**config.mk**
```make
export PLATFORM = asap7
export DESIGN_NAME = half_adder
export DESIGN_NICKNAME = d
export VERILOG_FILES = /design/src/rtl/half_adder.sv
export SDC_FILE = /design/constraint.sdc
export NUM_CORES = 1
export LEC_CHECK = 0
export BUFFER_PORTS_ARGS = -buffer_cell BUFx2_ASAP7_75t_R
export CORE_AREA = 1.2 1.2 7.1 7.3
export CORNER = WC
export CTS_CLUSTER_DIAMETER = 10
export DETAILED_ROUTE_END_ITERATION = 16
export DIE_AREA = 0 0 8.3 8.5
export PLACE_DENSITY = 0.78
export SLEW_MARGIN = 20
export SYNTH_ARGS = -nofsm -noshare
export SYNTH_HDL_FRONTEND = slang
export SYNTH_SLANG_ARGS = --single-unit
```
**constraint.sdc**
```tcl
# times in ps, capacitances in fF
create_clock -name clk -period 460 [get_ports clk]
set_input_delay 23 -clock clk [delete_from_list [all_inputs] [get_ports clk]]
set_output_delay 23 -clock clk [all_outputs]
set_load 10 [all_outputs]
```
**src/rtl/half_adder.sv**
```systemverilog
`default_nettype none
// ============================================================================
// Module   : half_adder
// Purpose  : Bit-parallel half adder. Each of WIDTH independent lanes
//            computes sum = a ^ b and carry = a & b. Combinational results
//            are offered directly. Registered copies with a valid strobe
//            serve pipelined datapaths. A saturating counter accumulates
//            the number of lane carries seen on qualified cycles.
// Ports    : clk        in   1      system clock, rising edge
//            rst_n      in   1      asynchronous active-low reset
//            a          in   WIDTH  operand A, one bit per lane
//            b          in   WIDTH  operand B, one bit per lane
//            in_valid   in   1      qualifies a/b for registers and counter
//            clr_cnt    in   1      synchronous clear of carry_cnt
//            sum        out  WIDTH  combinational a ^ b
//            carry      out  WIDTH  combinational a & b
//            sum_q      out  WIDTH  registered sum
//            carry_q    out  WIDTH  registered carry
//            out_valid  out  1      sum_q/carry_q updated on the last edge
//            carry_cnt  out  CNT_W  saturating count of lane carries
// Revision : 1.0 - initial release
// ============================================================================
module half_adder #(
    parameter int WIDTH = 1,
    parameter int CNT_W = 16
) (
    input  logic             clk,
    input  logic             rst_n,
    input  logic [WIDTH-1:0] a,
    input  logic [WIDTH-1:0] b,
    input  logic             in_valid,
    input  logic             clr_cnt,
    output logic [WIDTH-1:0] sum,
    output logic [WIDTH-1:0] carry,
    output logic [WIDTH-1:0] sum_q,
    output logic [WIDTH-1:0] carry_q,
    output logic             out_valid,
    output logic [CNT_W-1:0] carry_cnt
);

    // Popcount of WIDTH bits needs enough bits to represent WIDTH itself.
    localparam int POP_W = $clog2(WIDTH + 1);
    // Counter plus popcount is evaluated at this wider size so the
    // saturation compare cannot be fooled by a wrapped sum.
    localparam int SUM_W = CNT_W + POP_W;
    localparam logic [SUM_W-1:0] C_CNT_MAX = {{POP_W{1'b0}}, {CNT_W{1'b1}}};

    logic [WIDTH-1:0] w_sum;
    logic [WIDTH-1:0] w_carry;
    logic [POP_W-1:0] w_pop;
    logic [SUM_W-1:0] w_cnt_ext;
    logic [CNT_W-1:0] w_cnt_next;

    logic [WIDTH-1:0] r_sum;
    logic [WIDTH-1:0] r_carry;
    logic             r_valid;
    logic [CNT_W-1:0] r_cnt;

    // Lanes are fully independent: no carry ripples between them.
    generate
        for (genvar i = 0; i < WIDTH; i++) begin : g_lane
            assign w_sum[i]   = a[i] ^ b[i];
            assign w_carry[i] = a[i] & b[i];
        end
    endgenerate

    assign sum   = w_sum;
    assign carry = w_carry;

    // Number of lanes producing a carry this cycle.
    always_comb begin
        w_pop = '0;
        for (int i = 0; i < WIDTH; i++) begin
            w_pop = w_pop + POP_W'(w_carry[i]);
        end
    end

    always_comb begin
        w_cnt_ext  = {{POP_W{1'b0}}, r_cnt} + {{CNT_W{1'b0}}, w_pop};
        w_cnt_next = w_cnt_ext[CNT_W-1:0];
        if (w_cnt_ext > C_CNT_MAX) begin
            w_cnt_next = {CNT_W{1'b1}};
        end
    end

    // Data/valid pipeline stage. Data holds when not qualified, while the
    // strobe always reflects whether this edge performed a capture.
    always_ff @(posedge clk or negedge rst_n) begin
        if (!rst_n) begin
            r_sum   <= '0;
            r_carry <= '0;
            r_valid <= 1'b0;
        end else begin
            if (in_valid) begin
                r_sum   <= w_sum;
                r_carry <= w_carry;
            end
            r_valid <= in_valid;
        end
    end

    // Carry-event counter; clear wins over a simultaneous increment.
    always_ff @(posedge clk or negedge rst_n) begin
        if (!rst_n) begin
            r_cnt <= '0;
        end else if (clr_cnt) begin
            r_cnt <= '0;
        end else if (in_valid) begin
            r_cnt <= w_cnt_next;
        end
    end

    assign sum_q     = r_sum;
    assign carry_q   = r_carry;
    assign out_valid = r_valid;
    assign carry_cnt = r_cnt;

endmodule
`default_nettype wire

```
**asap7_excerpts/config.mk**
```make
# Excerpt of asap7/config.mk
# A value set with ?= is a default, which the design's own settings replace.
export DONT_USE_CELLS          = *x1p*_ASAP7* *xp*_ASAP7*
export DONT_USE_CELLS          += SDF* ICG*
export MIN_ROUTING_LAYER       ?= M2
export MIN_CLK_ROUTING_LAYER   ?= M4
export MAX_ROUTING_LAYER       ?= M7
```
**asap7_excerpts/tech.lef**
```lef
# Excerpt of asap7/lef/asap7_tech_1x_201209.lef
LAYER M2
  TYPE ROUTING ;
  DIRECTION HORIZONTAL ;
  WIDTH 0.018 ;
  PITCH 0.045 0.036 ;
END M2
LAYER M3
  TYPE ROUTING ;
  DIRECTION VERTICAL ;
  PITCH 0.036 ;
  WIDTH 0.018 ;
END M3
LAYER M4
  TYPE ROUTING ;
  DIRECTION HORIZONTAL ;
  PITCH 0.048 ;
  WIDTH 0.024 ;
END M4
LAYER M5
  TYPE ROUTING ;
  DIRECTION VERTICAL ;
  PITCH 0.048 ;
  WIDTH 0.024 ;
END M5
LAYER M6
  TYPE ROUTING ;
  DIRECTION HORIZONTAL ;
  PITCH 0.064 ;
  WIDTH 0.032 ;
END M6
LAYER M7
  TYPE ROUTING ;
  DIRECTION VERTICAL ;
  PITCH 0.064 ;
  WIDTH 0.032 ;
  TYPE ROUTING ;
  DIRECTION VERTICAL ;
END M7
# Excerpt of asap7/lef/asap7sc7p5t_28_R_1x_220121a.lef
SITE asap7sc7p5t
  CLASS CORE ;
  SIZE 0.054 BY 0.270 ;
END asap7sc7p5t
```
**asap7_excerpts/setRC.tcl**
```tcl
# Excerpt of asap7/setRC.tcl
# Resistance in kohm and capacitance in fF, per um of wire. Final timing uses extracted values instead.
set_layer_rc -layer M2 -resistance 4.62311E-02 -capacitance 1.84542E-01
set_layer_rc -layer M3 -resistance 3.63251E-02 -capacitance 1.53955E-01
set_layer_rc -layer M4 -resistance 2.03083E-02 -capacitance 1.89434E-01
set_layer_rc -layer M5 -resistance 1.93005E-02 -capacitance 1.71593E-01
set_layer_rc -layer M6 -resistance 1.18619E-02 -capacitance 1.76146E-01
set_layer_rc -layer M7 -resistance 1.25311E-02 -capacitance 1.47030E-01
set_wire_rc -signal -resistance 3.23151E-02 -capacitance 1.73323E-01
set_wire_rc -clock -resistance 5.13971E-02 -capacitance 1.44549E-01
```
**asap7_excerpts/cells.lib**
```liberty
/* Excerpt of the cell library that the flow read, with its values unchanged. Cells: for some kinds
   of gate, the type with the most instances after synthesis. Some cells of the worst setup path
   after synthesis are included. Some of that path's arcs have their delay table, with only the
   index points near the path's slews and loads. Units and nominal conditions, the same in each
   file, are given once. Everything else is left out. */
/* asap7/lib/NLDM/asap7sc7p5t_AO_RVT_SS_nldm_211120.lib.gz */
library (asap7sc7p5t_AO_RVT_SS_nldm_211120) {
  delay_model : table_lookup;
  capacitive_load_unit (1,ff);
  leakage_power_unit : "1pW";
  time_unit : "1ps";
  voltage_unit : "1V";
  nom_temperature : 100;
  nom_voltage : 0.63;
  operating_conditions (PVT_0P63V_100C) {
    process : 1;
    temperature : 100;
    voltage : 0.63;
  }
  cell (AO21x1_ASAP7_75t_R) {
    area : 0.08748;
    leakage_power () {
      value : 1595.57;
    }
    pin (Y) {
      direction : output;
      function : "(A1 * A2) + (B)";
      max_capacitance : 46.08;
    }
    pin (A1) {
      direction : input;
      capacitance : 0.514506;
    }
    pin (A2) {
      direction : input;
      capacitance : 0.528252;
    }
    pin (B) {
      direction : input;
      capacitance : 0.529141;
    }
  }
}
/* asap7/lib/NLDM/asap7sc7p5t_INVBUF_RVT_SS_nldm_220122.lib.gz */
library (asap7sc7p5t_INVBUF_RVT_SS_nldm_211120) {
  lu_table_template (delay_template_7x7_x1) {
    variable_1 : input_net_transition;
    variable_2 : total_output_net_capacitance;
  }
  cell (BUFx6f_ASAP7_75t_R) {
    area : 0.1458;
    pin (Y) {
      direction : output;
      function : "A";
      max_capacitance : 184.32;
      timing () {
        related_pin : "A";
        timing_sense : positive_unate;
        timing_type : combinational;
        cell_rise (delay_template_7x7_x1) {
          index_1 ("40, 80");
          index_2 ("2.88, 5.76, 11.52");
          values ( \
            "32.6793, 36.4116, 43.1712", \
            "41.9632, 45.89, 52.7456" \
          );
        }
      }
    }
    pin (A) {
      direction : input;
      capacitance : 1.11924;
    }
  }
  cell (INVx1_ASAP7_75t_R) {
    area : 0.04374;
    leakage_power () {
      value : 707.158;
    }
    pin (Y) {
      direction : output;
      function : "!A";
      max_capacitance : 46.08;
    }
    pin (A) {
      direction : input;
      capacitance : 0.578766;
    }
  }
}
/* asap7/lib/NLDM/asap7sc7p5t_SEQ_RVT_SS_nldm_220123.lib */
library (asap7sc7p5t_SEQ_RVT_SS_nldm_220123) {
  lu_table_template (delay_template_7x7) {
    variable_1 : input_net_transition;
    variable_2 : total_output_net_capacitance;
  }
  cell (DFFASRHQNx1_ASAP7_75t_R) {
    area : 0.37908;
    leakage_power () {
      value : 4004.39;
    }
    pin (QN) {
      direction : output;
      function : "IQN";
      max_capacitance : 46.08;
      timing () {
        related_pin : "CLK";
        timing_sense : non_unate;
        timing_type : rising_edge;
        cell_fall (delay_template_7x7) {
          index_1 ("5, 10, 20");
          index_2 ("1.44, 2.88, 5.76");
          values ( \
            "89.6984, 103.894, 124.444", \
            "91.5516, 105.75, 126.286", \
            "95.2297, 109.433, 129.978" \
          );
        }
      }
    }
    pin (CLK) {
      direction : input;
      capacitance : 0.433982;
    }
    pin (D) {
      direction : input;
      capacitance : 0.527811;
    }
    pin (RESETN) {
      direction : input;
      capacitance : 0.704025;
    }
    pin (SETN) {
      direction : input;
      capacitance : 1.02641;
    }
    ff (IQN,IQNN) {
      clear : "!SETN";
      clocked_on : "CLK";
      next_state : "!D";
      preset : "!RESETN";
    }
  }
}
/* asap7/lib/NLDM/asap7sc7p5t_SIMPLE_RVT_SS_nldm_211120.lib.gz */
library (asap7sc7p5t_SIMPLE_RVT_SS_nldm_211120) {
  lu_table_template (delay_template_7x7_x1) {
    variable_1 : input_net_transition;
    variable_2 : total_output_net_capacitance;
  }
  cell (NOR2x1_ASAP7_75t_R) {
    area : 0.08748;
    pin (Y) {
      direction : output;
      function : "(!A * !B)";
      max_capacitance : 46.08;
      timing () {
        related_pin : "B";
        timing_sense : negative_unate;
        timing_type : combinational;
        cell_rise (delay_template_7x7_x1) {
          index_1 ("20, 40");
          index_2 ("1.44, 2.88");
          values ( \
            "21.2471, 30.6211", \
            "26.8619, 36.9603" \
          );
        }
      }
    }
    pin (A) {
      direction : input;
      capacitance : 0.940205;
    }
    pin (B) {
      direction : input;
      capacitance : 0.955654;
    }
  }
  cell (OR3x1_ASAP7_75t_R) {
    area : 0.08748;
    leakage_power () {
      value : 1201.74;
    }
    pin (Y) {
      direction : output;
      function : "(A) + (B) + (C)";
      max_capacitance : 46.08;
    }
    pin (A) {
      direction : input;
      capacitance : 0.549179;
    }
    pin (B) {
      direction : input;
      capacitance : 0.510903;
    }
    pin (C) {
      direction : input;
      capacitance : 0.511424;
    }
  }
  cell (OR5x1_ASAP7_75t_R) {
    area : 0.11664;
    pin (Y) {
      direction : output;
      function : "(A) + (B) + (C) + (D) + (E)";
      max_capacitance : 46.08;
      timing () {
        related_pin : "D";
        timing_sense : positive_unate;
        timing_type : combinational;
        cell_fall (delay_template_7x7_x1) {
          index_1 ("40, 80");
          index_2 ("0.72, 1.44");
          values ( \
            "75.9131, 82.9926", \
            "81.584, 88.6694" \
          );
        }
      }
    }
    pin (A) {
      direction : input;
      capacitance : 0.483058;
    }
    pin (B) {
      direction : input;
      capacitance : 0.434739;
    }
    pin (C) {
      direction : input;
      capacitance : 0.433194;
    }
    pin (D) {
      direction : input;
      capacitance : 0.434474;
    }
    pin (E) {
      direction : input;
      capacitance : 0.47167;
    }
  }
}
```
### Word-level counts from Yosys, hierarchy flattened

Cells that the tools add are included.

* flip-flop bits (word level): 19
* bits of input ports: 6
* output and inout port bits: 21

* $add $sub $neg: 1
* order comparisons: 1
* multiplexer cells: 3
* bitwise gates (word level): 2
* reduce and logical (&&, ||, !) cells: 1

Operator list (count)
* $mux 16: 3
* $add 16x1->17: 1
* $gt 17x16->1 const B: 1
* $reduce_bool 2->1: 1
* $and 1x1->1: 1
* $xor 1x1->1: 1

### Longest topological paths before layout

* depth after elaboration: 6
* mapped depth: 6

### Worst setup path after synthesis

No wires, ideal clock.

* kind: register to register
* from: reg r_cnt[10] (netlist: carry_cnt[10])
* to: reg r_cnt[2] (netlist: carry_cnt[2])
* arrival: 382.9 ps
* path slack: 42.9 ps
* cell stages (with the launch flop): 6
* buffers on the path: 1
* path through: DFFASRHQNx1 > OR5x1 > OR5x1 > NOR2x1 > BUFx6f > OR2x4

* cells in the longest elaborated chain, start to end: 5

RTL lines
* start, declared: line 57 `logic [CNT_W-1:0] r_cnt;`
* start signal, assigned: line 109 `r_cnt <= w_cnt_next;`
* $add 16x1->17: line 79 `w_cnt_ext = {{POP_W{1'b0}}, r_cnt} + {{CNT_W{1'b0}}, w_pop};`
* $gt 17x16->1: line 81 `if (w_cnt_ext > C_CNT_MAX) begin`
* $mux 16: line 81
* $mux 16: line 108 `end else if (in_valid) begin`
* $mux 16: line 106 `end else if (clr_cnt) begin`

Every way passes these cells. The select of a mux whose other input is x is not followed.
A chain may end at the register's enable or synchronous reset.

### Final worst setup path

* from: reg r_cnt[14] (netlist: carry_cnt[14])
* to: reg r_cnt[9] (netlist: carry_cnt[9])

Same word-level chain as after synthesis.

### Use of the excerpt's cells after synthesis

Cells by type
* INVx1: count 23, area of all instances 1.006 um2
* DFFASRHQNx1: count 19, area of all instances 7.203 um2
* OR3x1: count 11, area of all instances 0.962 um2
* AO21x1: count 10, area of all instances 0.875 um2
* OR5x1: count 5, area of all instances 0.583 um2
* NOR2x1: count 4, area of all instances 0.350 um2
* BUFx6f: count 1, area of all instances 0.146 um2
* other types (22): count 57, area of all instances 6.940 um2
* all cells: count 130, area of all instances 18.065 um2

### Cell delays on the worst setup path before layout

No wires, ideal clock.

* kind: register to register
* clock arrival at the launching flip-flop: 0.0 ps

Arc by arc
* DFFASRHQNx1: pins CLK->QN, edge in and out rise->fall, input slew 0.0 ps, fanout 5, load 3.24 fF, arc delay 104.6 ps, output arrival 104.6 ps
* OR5x1: pins C->Y, edge in and out fall->fall, input slew 63.5 ps, fanout 5, load 3.15 fF, arc delay 97.3 ps, output arrival 201.9 ps
* OR5x1: pins D->Y, edge in and out fall->fall, input slew 51.8 ps, fanout 1, load 0.95 fF, arc delay 79.9 ps, output arrival 281.8 ps
* NOR2x1: pins B->Y, edge in and out fall->rise, input slew 29.3 ps, fanout 3, load 2.13 fF, arc delay 28.5 ps, output arrival 310.3 ps
* BUFx6f: pins A->Y, edge in and out rise->rise, input slew 40.0 ps, fanout 10, load 5.86 fF, arc delay 36.5 ps, output arrival 346.9 ps
* OR2x4: pins A->Y, edge in and out rise->rise, input slew 20.8 ps, fanout 1, load 0.53 fF, arc delay 36.0 ps, output arrival 382.9 ps

* arrival: 382.9 ps
* required time: 425.8 ps
* path slack: 42.9 ps

==> impl_results.md <==
* GRT Total Usage at 0.07185
* Final wirelength at 387 µm
* Area contributors post-synth: DFFASRHQNx1 (40%), AO31x2 (6.5%), INVx1 (5.6%), OR3x1 (5.3%), AO21x1 (4.8%)
* Die height at 8.500 µm
* Drt first pass iters at 3
* Slew Limit Fails at 0
* TritonCTS clock tree: built
* WL/cell at 1.690 µm
* Yosys top cell by area: DFFASRHQNx1
* Synthesized area at 18.07 µm²
* Floorplan core area at 34.64 µm²
* Tmin final at 447.2 ps
* # DRC at 0
* Vias in the first global route at 1388
* Num CTS Buffers at 3
* Post-CTS Setup Repair Bufs at 0
* Drt initial violations at 30
* Leak at 245.4 nW
* Initial core utilization at 0.5215
* N_diodes at 0
* Max Root-Sink Buffers at 2
* CP max FO at 12
* RSZ-0062 raised after global routing: false
* Worst rel slew slack at 0.4292
* Outcome: complete, no violations
* Die width at 8.300 µm
* Critical path class: flip-flop to flip-flop
* Final Hold Fails at 0
* Post-Syn Area per Cell at 0.1390 µm²
* Fin util at 0.6608
* Crit. End Element: flip-flop
* IO Port Bufs at 26
* Critical Path RT at 503 ps
* Commonest non-fill, non-tap cell in the layout: BUFx2
* Cell variety after synth at 29
* GPL Wtd Cong at 0.4825
* Setup-failing EPs final at 0
* Worst VDD drop at 2120 µV
* H-tree depth at 1
* First-pass GRT wire length at 636 µm
* Share of post-route cells with drive strength above 1 at 0.3784
* Global route total overflow at 0
* Crit path cell chain: OR4x1, OR5x1, NOR2x1, AO31x2
* Pwr dens at 2660 nW/µm²
* CP max stage cell: DFFASRHQNx1
* Setup crit start kind: flip-flop
* Setup TNS at 0 ps
* Mapped Cells at 130
* Top-level I/O count at 27
* Sequential area share after synthesis at 0.3987
* Vias at 1446
* Crit-path max cell delay at 117 ps
* WHS at 2.135 ps
* Leading cell types in the layout, fill and taps excluded: BUFx2 (41), INVx1 (23), DFFASRHQNx1 (19), TIEHIx1 (19), OR3x1 (11)
* Clock-pin slew on the worst setup and hold paths at 58 ps
* Die area at 70.55 µm²
* # fillers at 196
* Least-Margin Pin Slew at 182.6 ps
* Top-area cell type share of the netlist area at 0.3987
* Area grow syn2layout at 26.71%
* # rows at 22
* Synth warn at 1
* Worst Hold Class: primary input to async pin
* Largest net degree at the start of global routing at 20
* CTS sink cnt at 19
* Final setup skew at 9.199 ps
* Max Freq at 2.236 GHz
* Root Driver: BUFx2
* Antenna Nets Post-Route at 0
* Resized cells post-CTS at 0
* Period utilization at 0.9722
* Later-pin clock latency in the skew report at 72 ps
* HPWL Detailed at 295.3 µm
* Final Net Count at 192
* Worst EP arrival at 490 ps
* Max_cap viols at 0
* Via density at 6.314
* #FFs+latches synth at 19
[what timing repair did]
item                       4_1_cts  5_1_grt
hold endpoints to repair        22        0
setup endpoints to repair        0        0
hold buffers                     6        0
[sequential cells by signal, indices dropped and copies added, names as in the netlist]
register / cells
carry_cnt: 16
carry_q: 1
sum_q: 1
out_valid: 1
[cell families (layout without fill, tap and decap cells)]
family / after synthesis / after routing / synth area share
AND/OR/NAND/NOR: 50 / 50 / 0.2793
buffers and inverters: 28 / 65 / 0.07990
AO/OA/AOI/OAI: 26 / 26 / 0.1864
flip-flops: 19 / 19 / 0.3987
XOR/XNOR: 6 / 6 / 0.05327
other: 1 / 19 / 0.002421
[layer usage]
layer	GRT usage	wire length, µm	share of wire	vias to the layer above
M7	0	0	0	-
M6	0	0	0	0
M5	0.02832	15	0.039	0
M4	0.01950	39	0.10	17
M3	0.1550	198	0.51	90
M2	0.1458	134	0.35	790
M1	-	-	-	549
[layout make-up]
class                      instances  area (µm²)  area share
inverter                          23       1.006     0.04395
sequential                        19       7.203      0.3146
clock buffer                       4      0.4228     0.01847
tap                               44       1.283     0.05605
tie                               19      0.8311     0.03631
timing repair buffer              38       2.770      0.1210
multi-input combinational         82       9.375      0.4096
[critical path: cells and delay by family (launching register included)]
kind | cells | cell delay, ps
AOI/OAI and AO/OA | 1 | 66
DFF | 1 | 117
and+or+nand+nor | 3 | 234
[metrics by stage]
stage / power, mW / std cells / setup WS (ps) / area (µm²)
5_1_grt: 0.06261 / 229 / 1.246 / 22.89
3_3_place_gp: 0.03590 / 219 / 20.84 / 22.03
4_1_cts: 0.06098 / 229 / 14.76 / 22.89
2_1_floorplan: 0.03265 / 148 / 42.90 / 18.85
3_5_place_dp: 0.03597 / 219 / 19.61 / 22.03
6_report: 0.06089 / 229 / 12.81 / 22.89
[path summary, 6_finish.rpt]
path | startpoint | endpoint | slack (ps) | depth (start not counted)
max | carry_cnt[14] | carry_cnt[9] | 13 | 4
min | rst_n | carry_cnt[15] | 2 | 3
max reg2reg | carry_cnt[14] | carry_cnt[9] | 13 | 4
min reg2reg | carry_cnt[14] | carry_cnt[14] | 100 | 1
max in group asynchronous | rst_n | carry_cnt[5] | 416 | 3
min in group clk | clr_cnt | carry_cnt[15] | 16 | 4
[synthesized netlist by cell type]
| library cell | instances |
|---|---|
| INVx1 | 23 |
| DFFASRHQNx1 | 19 |
| OR3x1 | 11 |
| AO21x1 | 10 |
| AO31x2 | 5 |
| OR2x2 | 5 |
| OR4x1 | 5 |
| OR5x1 | 5 |
| XNOR2x2 | 5 |
| AND3x1 | 4 |
| BUFx2 | 4 |
| NAND2x1 | 4 |
| NOR2x1 | 4 |
| AND5x1 | 3 |
| OA21x2 | 3 |
| AND4x1 | 2 |
| AO21x2 | 2 |
| NOR3x1 | 2 |
| OA211x2 | 2 |
| OR2x4 | 2 |
| OR4x2 | 2 |
| AOI21x1 | 1 |
| AOI221x1 | 1 |
| BUFx6f | 1 |
| NAND3x1 | 1 |
| OA33x2 | 1 |
| OAI21x1 | 1 |
| TIEHIx1 | 1 |
| XOR2x2 | 1 |
[power breakdown]
group	internal, mW	total [mW]	switching, mW
clock network	0.0124	0.0250	0.0126
registers	0.0229	0.0233	0.000436
logic	0.00346	0.0126	0.00893
No activity file was read; power rests on OpenSTA's default activity.
